===== src/rtl/pico_pkg.sv =====
// Shared types and helpers for the pico core.
// Holds the control-sequencer state encoding.
package pico_pkg;

  typedef enum logic [2:0] {
    S_IDLE,
    S_FETCH,
    S_DECODE,
    S_EXEC,
    S_WB,
    S_HALTED,
    S_FAULT
  } seqState;

  function automatic int max_i(input int a, input int b);
    return (a > b) ? a : b;
  endfunction

endpackage


===== src/rtl/seq_timer.sv =====
// Loadable down-counter shared by fetch timeout and execute latency.
// Load wins over decrement; decrement stops at zero.
module seq_timer #(
  parameter int W = 4
) (
  input  logic         clk_i,
  input  logic         rst_n_i,
  input  logic         load_i,
  input  logic [W-1:0] val_i,
  input  logic         dec_i,
  output logic         zero_o
);

  logic [W-1:0] cnt_q, cnt_d;

  always_comb begin
    cnt_d = cnt_q;
    if (load_i) begin
      cnt_d = val_i;
    end else if (dec_i && cnt_q != '0) begin
      cnt_d = cnt_q - 1'b1;
    end
  end

  always_ff @(posedge clk_i or negedge rst_n_i) begin
    if (!rst_n_i) cnt_q <= '0;
    else          cnt_q <= cnt_d;
  end

  assign zero_o = (cnt_q == '0);

endmodule


===== src/rtl/pico_seq.sv =====
// Multi-cycle FETCH/DECODE/EXECUTE/WRITEBACK sequencer for pico.
// Gates fetch, IR load, RF write and PC update; counts retirements.
module pico_seq
  import pico_pkg::*;
#(
  parameter int MUL_LAT   = 4,
  parameter int FETCH_TMO = 16,
  parameter int CNT_W     = 16
) (
  input  logic             clk_i,
  input  logic             rst_n_i,
  input  logic             run_i,
  input  logic             step_i,
  input  logic             imem_ack_i,
  input  logic             mul_op_i,
  input  logic             wr_en_rf_i,
  input  logic             halt_core_i,
  output logic             imem_req_o,
  output logic             ir_load_o,
  output logic             alu_busy_o,
  output logic             rf_we_o,
  output logic             pc_en_o,
  output logic             halted_o,
  output logic             fault_o,
  output logic [2:0]       state_o,
  output logic [CNT_W-1:0] retired_o
);

  localparam int TW =
    max_i(1, $clog2(max_i(MUL_LAT, FETCH_TMO)));
  localparam logic [TW-1:0] TMO_V = TW'(FETCH_TMO - 1);
  localparam logic [TW-1:0] MUL_V = TW'(MUL_LAT - 1);

  if (MUL_LAT < 1 || FETCH_TMO < 1) begin : g_bad_param
    $error("pico_seq: MUL_LAT and FETCH_TMO must be >= 1");
  end

  seqState          state_q, state_d;
  logic             step_q, step_d;
  logic             we_q, we_d;
  logic [CNT_W-1:0] ret_q, ret_d;
  logic             t_load, t_dec, t_zero;
  logic [TW-1:0]    t_val;

  seq_timer #(.W(TW)) u_timer (
    .clk_i   (clk_i),
    .rst_n_i (rst_n_i),
    .load_i  (t_load),
    .val_i   (t_val),
    .dec_i   (t_dec),
    .zero_o  (t_zero)
  );

  // RF write enable is captured on EXEC exit so rf_we_o is purely registered
  always_comb begin
    state_d = state_q;
    step_d  = step_q;
    we_d    = we_q;
    ret_d   = ret_q;
    t_load  = 1'b0;
    t_dec   = 1'b0;
    t_val   = TMO_V;
    unique case (state_q)
      S_IDLE: begin
        if (run_i) begin
          state_d = S_FETCH;
          step_d  = 1'b0;
          t_load  = 1'b1;
        end else if (step_i) begin
          state_d = S_FETCH;
          step_d  = 1'b1;
          t_load  = 1'b1;
        end
      end
      S_FETCH: begin
        if (imem_ack_i)  state_d = S_DECODE;
        else if (t_zero) state_d = S_FAULT;
        else             t_dec   = 1'b1;
      end
      S_DECODE: begin
        if (halt_core_i) begin
          state_d = S_HALTED;
        end else begin
          state_d = S_EXEC;
          t_load  = 1'b1;
          t_val   = mul_op_i ? MUL_V : '0;
        end
      end
      S_EXEC: begin
        if (t_zero) begin
          state_d = S_WB;
          we_d    = wr_en_rf_i;
        end else begin
          t_dec = 1'b1;
        end
      end
      S_WB: begin
        if (~&ret_q) ret_d = ret_q + 1'b1;
        if (step_q || !run_i) begin
          state_d = S_IDLE;
          step_d  = 1'b0;
        end else begin
          state_d = S_FETCH;
          t_load  = 1'b1;
        end
      end
      default: ;
    endcase
  end

  always_ff @(posedge clk_i or negedge rst_n_i) begin
    if (!rst_n_i) begin
      state_q <= S_IDLE;
      step_q  <= 1'b0;
      we_q    <= 1'b0;
      ret_q   <= '0;
    end else begin
      state_q <= state_d;
      step_q  <= step_d;
      we_q    <= we_d;
      ret_q   <= ret_d;
    end
  end

  assign imem_req_o = (state_q == S_FETCH);
  assign ir_load_o  = imem_req_o & imem_ack_i;
  assign alu_busy_o = (state_q == S_EXEC);
  assign pc_en_o    = (state_q == S_WB);
  assign rf_we_o    = pc_en_o & we_q;
  assign fault_o    = (state_q == S_FAULT);
  assign halted_o   = fault_o | (state_q == S_HALTED);
  assign state_o    = state_q;
  assign retired_o  = ret_q;

endmodule


===== config.mk =====
export PLATFORM = ihp-sg13g2
export DESIGN_NAME = pico_seq
export DESIGN_NICKNAME = d
export VERILOG_FILES = /design/src/rtl/pico_pkg.sv /design/src/rtl/seq_timer.sv /design/src/rtl/pico_seq.sv
export SDC_FILE = /design/constraint.sdc
export NUM_CORES = 1
export LEC_CHECK = 0
export BUFFER_PORTS_ARGS = -buffer_cell sg13g2_buf_2
export CAP_MARGIN = 15
export CORE_UTILIZATION = 55
export CTS_BUF_LIST = sg13g2_buf_2
export DETAILED_ROUTE_END_ITERATION = 7
export PLACE_DENSITY = 0.85
export SLEW_MARGIN = 5
export SYNTH_ARGS = -nofsm -noshare
export SYNTH_HDL_FRONTEND = slang
export SYNTH_HIERARCHICAL = 1
export SYNTH_SLANG_ARGS = --single-unit

===== constraint.sdc =====
create_clock -name clk_i -period 1.6 [get_ports clk_i]
set_clock_uncertainty 0.05 [all_clocks]
set_input_delay 0.32 -clock clk_i [delete_from_list [all_inputs] [get_ports clk_i]]
set_output_delay 0.32 -clock clk_i [all_outputs]
set_load 0.01 [all_outputs]

* Word-level counts from Yosys, hierarchy flattened
Index checks and enable logic that the tools add are counted.
Word-level totals: flip-flop bits (word level) 25, input bits 8, output and inout bits 26, logic and storage cells 60
Cells by class: add/sub/neg operators 2, equality and inequality tests 10, mux-type cells 25, bitwise gates (word level) 4, reduce and logical (&&, ||, !) cells 14
Operators with widths (number):
- 2-to-1 mux 3 bit | 6
- adder 16 x 1 -> 16 bit (second input constant) | 1
- 2-to-1 mux 4 bit | 4
- AND reduction 16 bit | 1
- one-hot mux 3 bit (5 select lines) | 1
- 2-to-1 mux 1 bit | 10
- == test 3 bit (second input constant) | 3
- == test 3 x 2 -> 1 bit (second input constant) | 2
- nonzero test 5 bit | 1
- zero test 4 bit | 1
- inequality test 2 x 1 -> 1 bit (second input constant) | 2
- one-hot mux 1 bit (2 select lines) | 2
- AND reduction 2 bit | 2
- AND reduction 4 bit | 1
- nonzero test 2 bit | 2
- nonzero test 4 bit | 1
- subtractor 4 x 1 -> 4 bit (second input constant) | 1
- == test 3 x 1 -> 1 bit (second input constant) | 1
- zero test 3 bit | 1
- inequality test 3 x 2 -> 1 bit (second input constant) | 1
- inequality test 3 bit (second input constant) | 1
- one-hot mux 1 bit (3 select lines) | 1
- AND reduction 3 bit | 1
- bitwise AND 1 bit | 2
- 6 further kinds | 6

* Longest topological paths before layout
Gate-level depths: netlist (run 1).
depth in word-level cells 7, gate-level depth with buffers 8, gate-level depth less buffers 7

* By module
The synthesis (run 1) kept the hierarchy.
By module, submodules not included:
- pico_seq | instances 1, cells an instance 126, area an instance 2057.5 µm², sequential area each 1028.8 µm²
- seq_timer | instances 1, cells an instance 24, area an instance 402.8 µm², sequential area each 196.0 µm²

* Worst setup path before layout (run 1)
OpenSTA, ideal clock, no wires.
path type flip-flop to flip-flop, start point reg state_q[0], in the netlist state_o[0], end point reg u_timer.cnt_q[1], setup time 0.127 ns, arrival 1.105 ns, data required time 1.423 ns, slack 0.317 ns, cell stages (with the launch flop) 7, path buffers 1, period minus slack after synthesis 1.283 ns, cells stage by stage dfrbpq_1 > buf_2 > nand2b_1 > nor3_1 > nand2b_2 > or3_2 > a22oi_1
On the way: word-level cells in the longest chain between the ends 4, elaborated cells between the ends (all ways) 11, those cells by class 4 x eq/ne; 4 x mux; 3 x reduce/logical
Ends and longest elaborated chain:
- from (decl) | RTL line pico_seq.sv:38 | seqState state_q, state_d;
- from (signal assigned) | RTL line pico_seq.sv:118 | state_q <= state_d;
- == test 3 x 2 -> 1 bit / == test 3 x 1 -> 1 bit (equally long branches) | RTL line pico_seq.sv:63 | unique case (state_q)
- one-hot mux 1 bit (2 select lines) (*) | RTL line pico_seq.sv:63
- via t_dec | RTL line pico_seq.sv:42 | logic t_load, t_dec, t_zero;
- logical AND 1 bit (*) | RTL line seq_timer.sv:20 | end else if (dec_i && cnt_q != '0) begin
- nonzero test 2 bit (no source line) (*)
- to (signal assigned) | RTL line seq_timer.sv:27 | else cnt_q <= cnt_d;
- to (decl) | RTL line seq_timer.sv:14 | logic [W-1:0] cnt_q, cnt_d;
The timed path passes the listed nets; every way through them passes the cells marked *. A chain may end at the register's enable or synchronous reset.

* Final worst setup path (run 1)
start point reg state_q[2], in the netlist state_o[2], end point out rf_we_o
On the way: word-level cells in the longest chain between the ends 2
Ends and longest elaborated chain:
- == test 3 bit | RTL line pico_seq.sv:128 | assign pc_en_o = (state_q == S_WB);
- bitwise AND 1 bit | RTL line pico_seq.sv:129 | assign rf_we_o = pc_en_o & we_q;
- to (decl) | RTL line pico_seq.sv:21 | output logic rf_we_o,
No other way between the ends.

==> results of run 1 <==
-- synthesized netlist by cell type --
cell type,n
and2_1,4
nand2b_2,1
o21ai_1,11
or2_1,5
nand3_1,4
mux2_1,4
nand2b_1,6
xnor2_1,7
nand2_1,10
a22oi_1,3
or3_2,2
nand4_1,10
nor4_1,3
a21o_1,1
buf_2,1
nor4_2,2
nor3_1,7
and4_1,1
a21oi_1,10
nor2_1,16
buf_8,1
and3_1,2
a221oi_1,1
dfrbpq_1,25
inv_1,8
buf_1,2
nor2b_1,3
-- per-stage QoR --
stage / utilization / std cells
after global placement: 0.649 / 186
after global routing: 0.664 / 194
after CTS: 0.664 / 194
after detailed placement: 0.649 / 186
final: 0.664 / 194
after floorplan: - / 150
-- metal layers --
layer	part of all wire	GRT usage
Metal2	0.55	0.189
Metal3	0.39	0.0887
Metal4	0.056	0
Metal5	0	0
-- state kept, by name, summed over array words and instances, names as in the netlist --
signal / count
u_timer/cnt_q: 4
retired_o: 16
we_q: 1
step_q: 1
state_o: 3
-- logic make-up (layout without fill, tap and decap cells) --
logic type | after synthesis | after routing | synth area share
AO/OA/AOI/OAI | 26 | 26 | 0.102
XOR/XNOR | 7 | 7 | 0.0413
buffers and inverters | 12 | 56 | 0.0369
flip-flops | 25 | 25 | 0.498
multiplexers | 4 | 4 | 0.0295
AND/OR/NAND/NOR | 76 | 76 | 0.293
-- layout make-up --
cell class                 instances  area, sq um  share of cell area
inverter                           8         45.4              0.0160
sequential                        25         1220               0.433
timing repair buffer              40          350               0.124
multi-input combinational        113         1140               0.405
clock inverter                     3         16.3             0.00578
clock buffer                       5         45.4              0.0160
-- power breakdown --
part           internal, W  switching, W
Clock            0.0000685      0.000131
Combinational     0.000264      0.000349
Sequential         0.00107      0.000123
-- path summary, 6_finish.rpt --
check,startpoint,end,slack [ns],depth (start not counted)
min in group asynchronous,rst_n_i,u_timer/cnt_q[2],0.30,1
setup reg to reg,state_o[2],retired_o[10],0.21,5
hold reg to reg,retired_o[15],retired_o[15],0.27,1
setup / recovery,state_o[2],rf_we_o,0.17,5
hold / removal,wr_en_rf_i,we_q,0.25,2
max in group asynchronous,rst_n_i,retired_o[0],0.90,2
-- critical path, delay by kind of cell (launching register included) --
family | cells | cell delay [ns]
DFF | 1 | 0.23
buffers and inverters | 3 | 0.37
and+or+nand+nor | 2 | 0.24
==> flow_summary.yaml, run 1 <==
outcome:
  status: "completed"
clock_network:
  cts_buffers: 5
  cts_setup_buffers: 0
  post_cts_resized: 0
  path_clk_slew_ns: 0.08
  clock_sinks: 25
  clock-root-buffer: "buf_2"
  clock_path_buffers: 2
  h-tree-depth: 2
  cts_hold_buf: 0
  cts_tree: "done"
  clk_latency_ns: 0.21
route:
  via_per_inst: 6.42
  wl_per_cell_um: 24.5
  drt-initial-drc-count: 79
  dr_wl_metal4_um: 269
  wl_um: 4760
  drc: 0
  ant_nets: 0
  wl_metal3_um: 1870
  vias: 1246
  firstDrtPassIters: 4
  wl_metal2_um: 2630
floorplanning:
  core_sq_um: 4260
  rows: 17
  die_area_sq_um: 10400
  dieHeight_um: 102
  taps: 0
  initial_core_util: 0.578
  io_pins: 34
  die_w_um: 102
timing:
  rsz0062_at_grt: "no"
  fin_ws_ns: 0.174
  fin_hold_ws_ns: 0.246
  hold_viol: 0
  drv_fanout: 0
  worstMarginPinSlew_ns: 0.370
  relSlewSlack: 0.852
  period_minus_slack_ns: 1.43
  fin_crit_sh: 0.891
  setup_tns_ns: 0
  setup_violations: 0
  max_freq_mhz: 701
  final_max_slew_viol_count: 0
yosys:
  ys_ff_latch: 25
  synth.area.top_cells: "dfrbpq_1 (50%), nor2_1 (4.7%), nand4_1 (4.4%)"
  syn_inst: 150
  seq_area_frac_synth: 0.498
  synth_top_area_cell: "dfrbpq_1"
  yosysWarnings: 4
  synth_top_cell_area_share: 0.498
  syn-num-nets: 158
  syn_area_sq_um: 2460
  synth_cell_types: 27
  avgSynthCellArea_sq_um: 16.4
cells_and_area:
  final_nets: 201
  drive_above_1_share: 0.227
  diodes: 0
  layout_common_cells: "buf_2 (38), dfrbpq_1 (25), nor2_1 (16), o21ai_1 (11)"
  syn_to_final_growth_pct: 14.9
  final_common_cell: "buf_2"
  fillers: 236
  fin_area_sq_um: 2830
critical_path:
  critPathRequiredTime_ns: 1.23
  slowest_delay_ns: 0.23
  slowest_stage: "dfrbpq_1"
  critical_path.max_fanout: 8
  critPathArrivalTime_ns: 1.06
  end_kind: "primary output"
  worstPathCellList: "buf_1, inv_2, nor2_1, and2_1, buf_2"
  start_kind: "flop"
  critical_path_class: "flop to primary output"
hold_path:
  hp-class: "primary input to flop"
grt:
  grt_pass1_wl_um: 7570
  grt_overflow: 0
  grt_util_all_layers: 0.0658
  antenna_found_initial: 0
  grt_pass1_vias: 1157
  grt_start_max_net_pins: 9
placement:
  place_area_sq_um: 2760
  hpwl_um: 3710
  dp_worst_setup_slack_ns: 0.231
  gp_congestion: 0.538
  portBuffers: 33
power:
  leakage_nw: 99.5
  cellPowerDensity_nw_per_um2: 709
  ir_drop_mv: 11.9
  finalPower_w: 0.00200
flow_run:
  drv_cap: 0
Power figures use the tool's default switching activity.
==> run 2: changes to the inputs <==
--- a/config.mk
+++ b/config.mk
@@ -7,12 +7,11 @@
 export LEC_CHECK = 0
 export BUFFER_PORTS_ARGS = -buffer_cell sg13g2_buf_2
 export CAP_MARGIN = 15
-export CORE_UTILIZATION = 55
+export CORE_UTILIZATION = 56
 export CTS_BUF_LIST = sg13g2_buf_2
 export DETAILED_ROUTE_END_ITERATION = 7
-export PLACE_DENSITY = 0.85
+export PLACE_DENSITY = 0.86
 export SLEW_MARGIN = 5
 export SYNTH_ARGS = -nofsm -noshare
 export SYNTH_HDL_FRONTEND = slang
-export SYNTH_HIERARCHICAL = 1
 export SYNTH_SLANG_ARGS = --single-unit
==> run 2 against run 1 <==
Utilization grew 1.4 points. Cell count grew 2.6%. Clock power barely moved. Sequential share of layout area shrank 0.90 points. Sequential power fell by 5%. Critical path depth unchanged. Fmax increased by 0.21%. Cell area rose by 2.1%. Routed wire length is 1.0% lower. Synthesized area is 1.3% higher. Non-clock buffer count rose by 2.
==> flow_summary.yaml, run 2 <==
yosys:
  synth_flop_cell: "dfrbpq_1"
  syn_area_sq_um: 2490
  avgSynthCellArea_sq_um: 16.3
  syn_inst: 153
  synth_most_common_cell: "dfrbpq_1"
  ys_ff_latch: 25
  synth_cell_types: 25
  syn-num-nets: 161
  synth_top_cell_area_share: 0.491
  netlist_top_cells_count: "dfrbpq_1 (25), a21oi_1 (15), nand2_1 (12)"
  synth_top_area_cell: "dfrbpq_1"
  yosysWarnings: 1
  seq_area_frac_synth: 0.491
  synth.area.top_cells: "dfrbpq_1 (49%), a21oi_1 (5.5%), xnor2_1 (4.1%)"
cells_and_area:
  fillers: 222
  final_nets: 206
  layout_common_cells: "buf_2 (38), dfrbpq_1 (25), a21oi_1 (15), nand2_1 (12)"
  syn_to_final_growth_pct: 15.8
  fin_area_sq_um: 2890
  drive_above_1_share: 0.196
  final_util: 0.678
  largest_reg_flops: 16
  diodes: 0
  final_common_cell: "buf_2"
clock_network:
  h-tree-depth: 2
  clock-root-buffer: "buf_2"
  cts_buffers: 5
  clk_latency_ns: 0.21
  clock_path_buffers: 2
  cts_tree: "done"
  post_cts_resized: 0
  cts_hold_buf: 0
  path_clk_slew_ns: 0.08
  cts_setup_buffers: 0
  clock_sinks: 25
grt:
  grt_pass1_vias: 1179
  grt_overflow: 0
  grt_pass1_wl_um: 7600
  grt_start_max_net_pins: 9
  grt_util_all_layers: 0.0658
  antenna_found_initial: 0
critical_path:
  critPathRequiredTime_ns: 1.23
  critical_path_class: "flop to primary output"
  worstReg2RegStart: "retired_o[2]"
  critical_path.max_fanout: 8
  rrSetupSlack_ns: 0.31
  end_kind: "primary output"
  start_kind: "flop"
  slowest_stage: "dfrbpq_1"
  slowest_delay_ns: 0.25
  worstPathCellList: "buf_1, nand2b_1, nor2_1, and2_1, buf_2"
  rr_worst_depth: 4
  rr_endpoint: "retired_o[2]"
  critPathArrivalTime_ns: 1.05
placement:
  gp_congestion: 0.499
  place_area_sq_um: 2830
  portBuffers: 33
  hpwl_um: 3840
floorplanning:
  taps: 0
  initial_core_util: 0.586
  core_sq_um: 4260
  rows: 17
  die_w_um: 102
  die_area_sq_um: 10300
  dieHeight_um: 102
  io_pins: 34
route:
  wl_metal3_um: 1850
  drt-initial-drc-count: 78
  drc: 0
  vias: 1231
  wl_metal2_um: 2800
  via_per_inst: 6.19
  ant_nets: 0
  firstDrtPassIters: 4
  dr_wl_metal4_um: 64
  wl_per_cell_um: 23.7
  wl_um: 4710
timing:
  fin_crit_sh: 0.890
  final_max_slew_viol_count: 0
  fin_hold_ws_ns: 0.246
  hold_viol: 0
  worstMarginPinSlew_ns: 0.295
  setup_violations: 0
  period_minus_slack_ns: 1.42
  drv_fanout: 0
  relSlewSlack: 0.882
  rsz0062_at_grt: "no"
  setup_tns_ns: 0
  max_freq_mhz: 703
power:
  ir_drop_mv: 6.99
  leakage_nw: 98.2
  cellPowerDensity_nw_per_um2: 659
hold_path:
  hold_depth: 3
  hp-class: "primary input to flop"
  hold_end: "u_timer.cnt_q[0]"
  hp-start: "mul_op_i"
flow_run:
  drv_cap: 0
outcome:
  status: "completed"
run 2: cell types whose count changed in the layout (fill, tap and decap cells not counted), sizes merged, moves of 5 or more:
| cell | before | now |
|---|---|---|
| a21oi | 10 | 15 |
| and2 | 4 | 10 |
| o21ai | 11 | 5 |
| xor2 | 0 | 5 |
| nor2 | 16 | 10 |
run 2: critical path, delay by kind of cell, from the launching register on:
kind	cells	cell delay (ns)
AND/OR/NAND/NOR	3	0.33
buffers and inverters	2	0.27
flip-flops	1	0.25
run 2: metrics by stage:
stage	setup WS [ns]	power (W)	std cells
final	0.177	0.00190	199
after global routing	0.0580	0.00200	199
after CTS	0.175	0.00190	199
after detailed placement	0.329	0.00172	191
after global placement	0.409	0.00168	191
after floorplan	0.430	0.00149	153
run 2: report_power, final:
group | internal, W | total, W | switching [W]
sequential | 0.00103 | 0.00113 | 0.0000999
clock | 0.0000684 | 0.000198 | 0.000130
combinational | 0.000253 | 0.000572 | 0.000318
total | 0.00135 | 0.00190 | 0.000548
run 2: how the worst max path moves through the flow:
stage	to	slack, ns	startpoint
2_1_floorplan	rf_we_o	0.43	state_o[0]
3_3_place_gp	retired_o[2]	0.41	retired_o[2]
3_5_place_dp	retired_o[15]	0.33	retired_o[2]
4_1_cts	ir_load_o	0.17	state_o[0]
5_1_grt	ir_load_o	0.06	state_o[0]
6_report	ir_load_o	0.18	state_o[0]
run 2: area by class of cell:
| cell class | count | area (sq um) | area share |
|---|---|---|---|
| clock buffer | 5 | 45.4 | 0.0157 |
| multi-input combinational | 117 | 1200 | 0.415 |
| sequential | 25 | 1220 | 0.424 |
| clock inverter | 3 | 16.3 | 0.00566 |
| timing repair buffer | 42 | 365 | 0.126 |
| inverter | 7 | 38.1 | 0.0132 |
run 2: cells by family after synthesis:
logic type	share of synthesized area
and+or+nand+nor	0.284
buffers and inverters	0.0284
xor gates and xnor gates	0.0699
muxes	0.0364
AOI/OAI and AO/OA	0.0902
DFF	0.491
run 2: routing by layer:
layer   GRT usage  vias up  part of all wire
Metal2      0.183      564              0.59
Metal4          0        0             0.014
Metal1          -      647                 -
Metal5          0        -                 0
Metal3     0.0926       20              0.39
==> run 3: changes to the inputs <==
--- a/config.mk
+++ b/config.mk
@@ -7,7 +7,10 @@
 export LEC_CHECK = 0
 export BUFFER_PORTS_ARGS = -buffer_cell sg13g2_buf_2
 export CAP_MARGIN = 15
-export CORE_UTILIZATION = 56
+export CELL_PAD_IN_SITES_DETAIL_PLACEMENT = 2
+export CELL_PAD_IN_SITES_GLOBAL_PLACEMENT = 2
+export CORE_MARGIN = 20
+export CORE_UTILIZATION = 36
 export CTS_BUF_LIST = sg13g2_buf_2
 export DETAILED_ROUTE_END_ITERATION = 7
 export PLACE_DENSITY = 0.86
==> run 3 against run 2 <==
First-iteration DRC count is 24% lower. Clock power is 5% higher. Sequential cell count stayed put. Critical path type unchanged. Combinational power is 2% higher. Sequential share of layout area is 0.053 points higher. Global-route usage is 1.2 points lower. Clock-buffer cell count stayed put. Hold slack better by 0.00062 ns. Critical endpoint unchanged.
==> flow_summary.yaml, run 3 (synthesized netlist as in run 2, its figures left out) <==
timing:
  hold_viol: 0
  drv_fanout: 0
  period_minus_slack_ns: 1.46
  fin_hold_ws_ns: 0.247
  final_max_slew_viol_count: 0
  relSlewSlack: 0.873
  fin_ws_ns: 0.141
  fin_crit_sh: 0.912
  max_freq_mhz: 686
  setup_tns_ns: 0
  setup_violations: 0
  worstMarginPinSlew_ns: 0.319
  rsz0062_at_grt: "no"
route:
  wl_per_cell_um: 29.4
  wl_um: 5820
  drt-initial-drc-count: 59
  via_per_inst: 6.14
  vias: 1216
  ant_nets: 0
  drc: 0
  firstDrtPassIters: 4
critical_path:
  rr_endpoint: "retired_o[15]"
  start_kind: "flop"
  crit_end: "ir_load_o"
  worstReg2RegStart: "retired_o[1]"
  critPathArrivalTime_ns: 1.09
  critPathRequiredTime_ns: 1.23
  critPathLaunch: "state_o[0]"
  critical_path.max_fanout: 7
  critical_path_class: "flop to primary output"
  rr_worst_depth: 4
  rrSetupSlack_ns: 0.28
  end_kind: "primary output"
cells_and_area:
  syn_to_final_growth_pct: 15.6
  largest_reg_flops: 16
  drive_above_1_share: 0.202
  layout_common_cells: "buf_2 (38), dfrbpq_1 (25), a21oi_1 (15), nand2_1 (12)"
  final_nets: 205
  diodes: 0
  final_common_cell: "buf_2"
grt:
  grt_start_max_net_pins: 9
  metal2_usage: 0.149
  grt_util_all_layers: 0.0535
  grt-busiest-layer: "Metal2"
  antenna_found_initial: 0
  grt_pass1_wl_um: 9330
  grt_overflow: 0
  metal3_usage: 0.0743
  grt_pass1_vias: 1366
  grt_util_metal4: 0
floorplanning:
  initial_core_util: 0.378
  dieHeight_um: 123
  rows: 21
  die_w_um: 123
  core_sq_um: 6590
  die_area_sq_um: 15200
  taps: 0
  io_pins: 34
clock_network:
  path_clk_slew_ns: 0.07
  cts_buffers: 5
  post_cts_resized: 0
  cts_setup_buffers: 0
  clock-root-buffer: "buf_2"
  h-tree-depth: 2
  clk_latency_ns: 0.21
  clock_path_buffers: 2
  clock_sinks: 25
  cts_tree: "done"
  cts_hold_buf: 0
hold_path:
  hp-class: "primary input to flop"
power:
  power_switching_share: 0.299
  leakage_nw: 238
  p_switching_w: 0.000575
  cellPowerDensity_nw_per_um2: 668
  clockPowerShare: 0.107
  p_int_w: 0.00135
  finalPower_w: 0.00193
  ir_drop_mv: 11.1
  pwr-share-seq: 0.590
  combPwrFrac: 0.303
placement:
  portBuffers: 33
  gp_congestion: 0.531
  dp_worst_setup_slack_ns: 0.288
  hpwl_um: 4730
outcome:
  status: "completed"
flow_run:
  drv_cap: 0
==> run 3: power groups by stage <==
stage | registers, W | logic [W] | clock network (W)
floorplan | 0.00113 | 0.000358 | 0
global placement | 0.00115 | 0.000558 | 0
detailed placement | 0.00115 | 0.000594 | 0
CTS | 0.00113 | 0.000596 | 0.000212
global route | 0.00115 | 0.000651 | 0.000232
finish | 0.00114 | 0.000584 | 0.000207
==> run 3: routing by layer <==
layer	wire length, um	share of wire
Metal2	3570	0.61
Metal3	2230	0.38
Metal5	0	0
Metal4	17	0.0029
==> run 3: how the worst min path moves through the flow <==
stage,start,end,slack (ns),cells past startpoint
after global routing,wr_en_rf_i,we_q,0.23,2
after CTS,wr_en_rf_i,we_q,0.24,2
after floorplan,step_q,step_q,0.21,2
final,wr_en_rf_i,we_q,0.25,2
after global placement,step_q,step_q,0.22,2
after detailed placement,step_q,step_q,0.24,2
==> run 3: final cells by class <==
cell class                      instances  area, sq um
Clock buffer                            5         45.4
Sequential cell                        25         1220
Fill cell                             447         3710
Multi-Input combinational cell        117         1200
Clock inverter                          3         16.3
Inverter                                7         38.1
Timing Repair Buffer                   41          357
==> run 3: critical path, cell delays in order, from the launching register on <==
cell,delay (ns)
dfrbpq_1,0.27
buf_1,0.18
nand2b_1,0.13
nor2_1,0.10
and2_1,0.11
buf_2,0.08
==> run 3: through the flow <==
| stage | cell area, sq um | std cells | utilization |
|---|---|---|---|
| final | 2880 | 198 | 0.437 |
| after global routing | 2880 | 198 | 0.437 |
| after CTS | 2880 | 198 | 0.437 |
| after detailed placement | 2820 | 190 | 0.427 |
| after global placement | 2820 | 190 | 0.427 |
| after floorplan | 2490 | 153 | - |
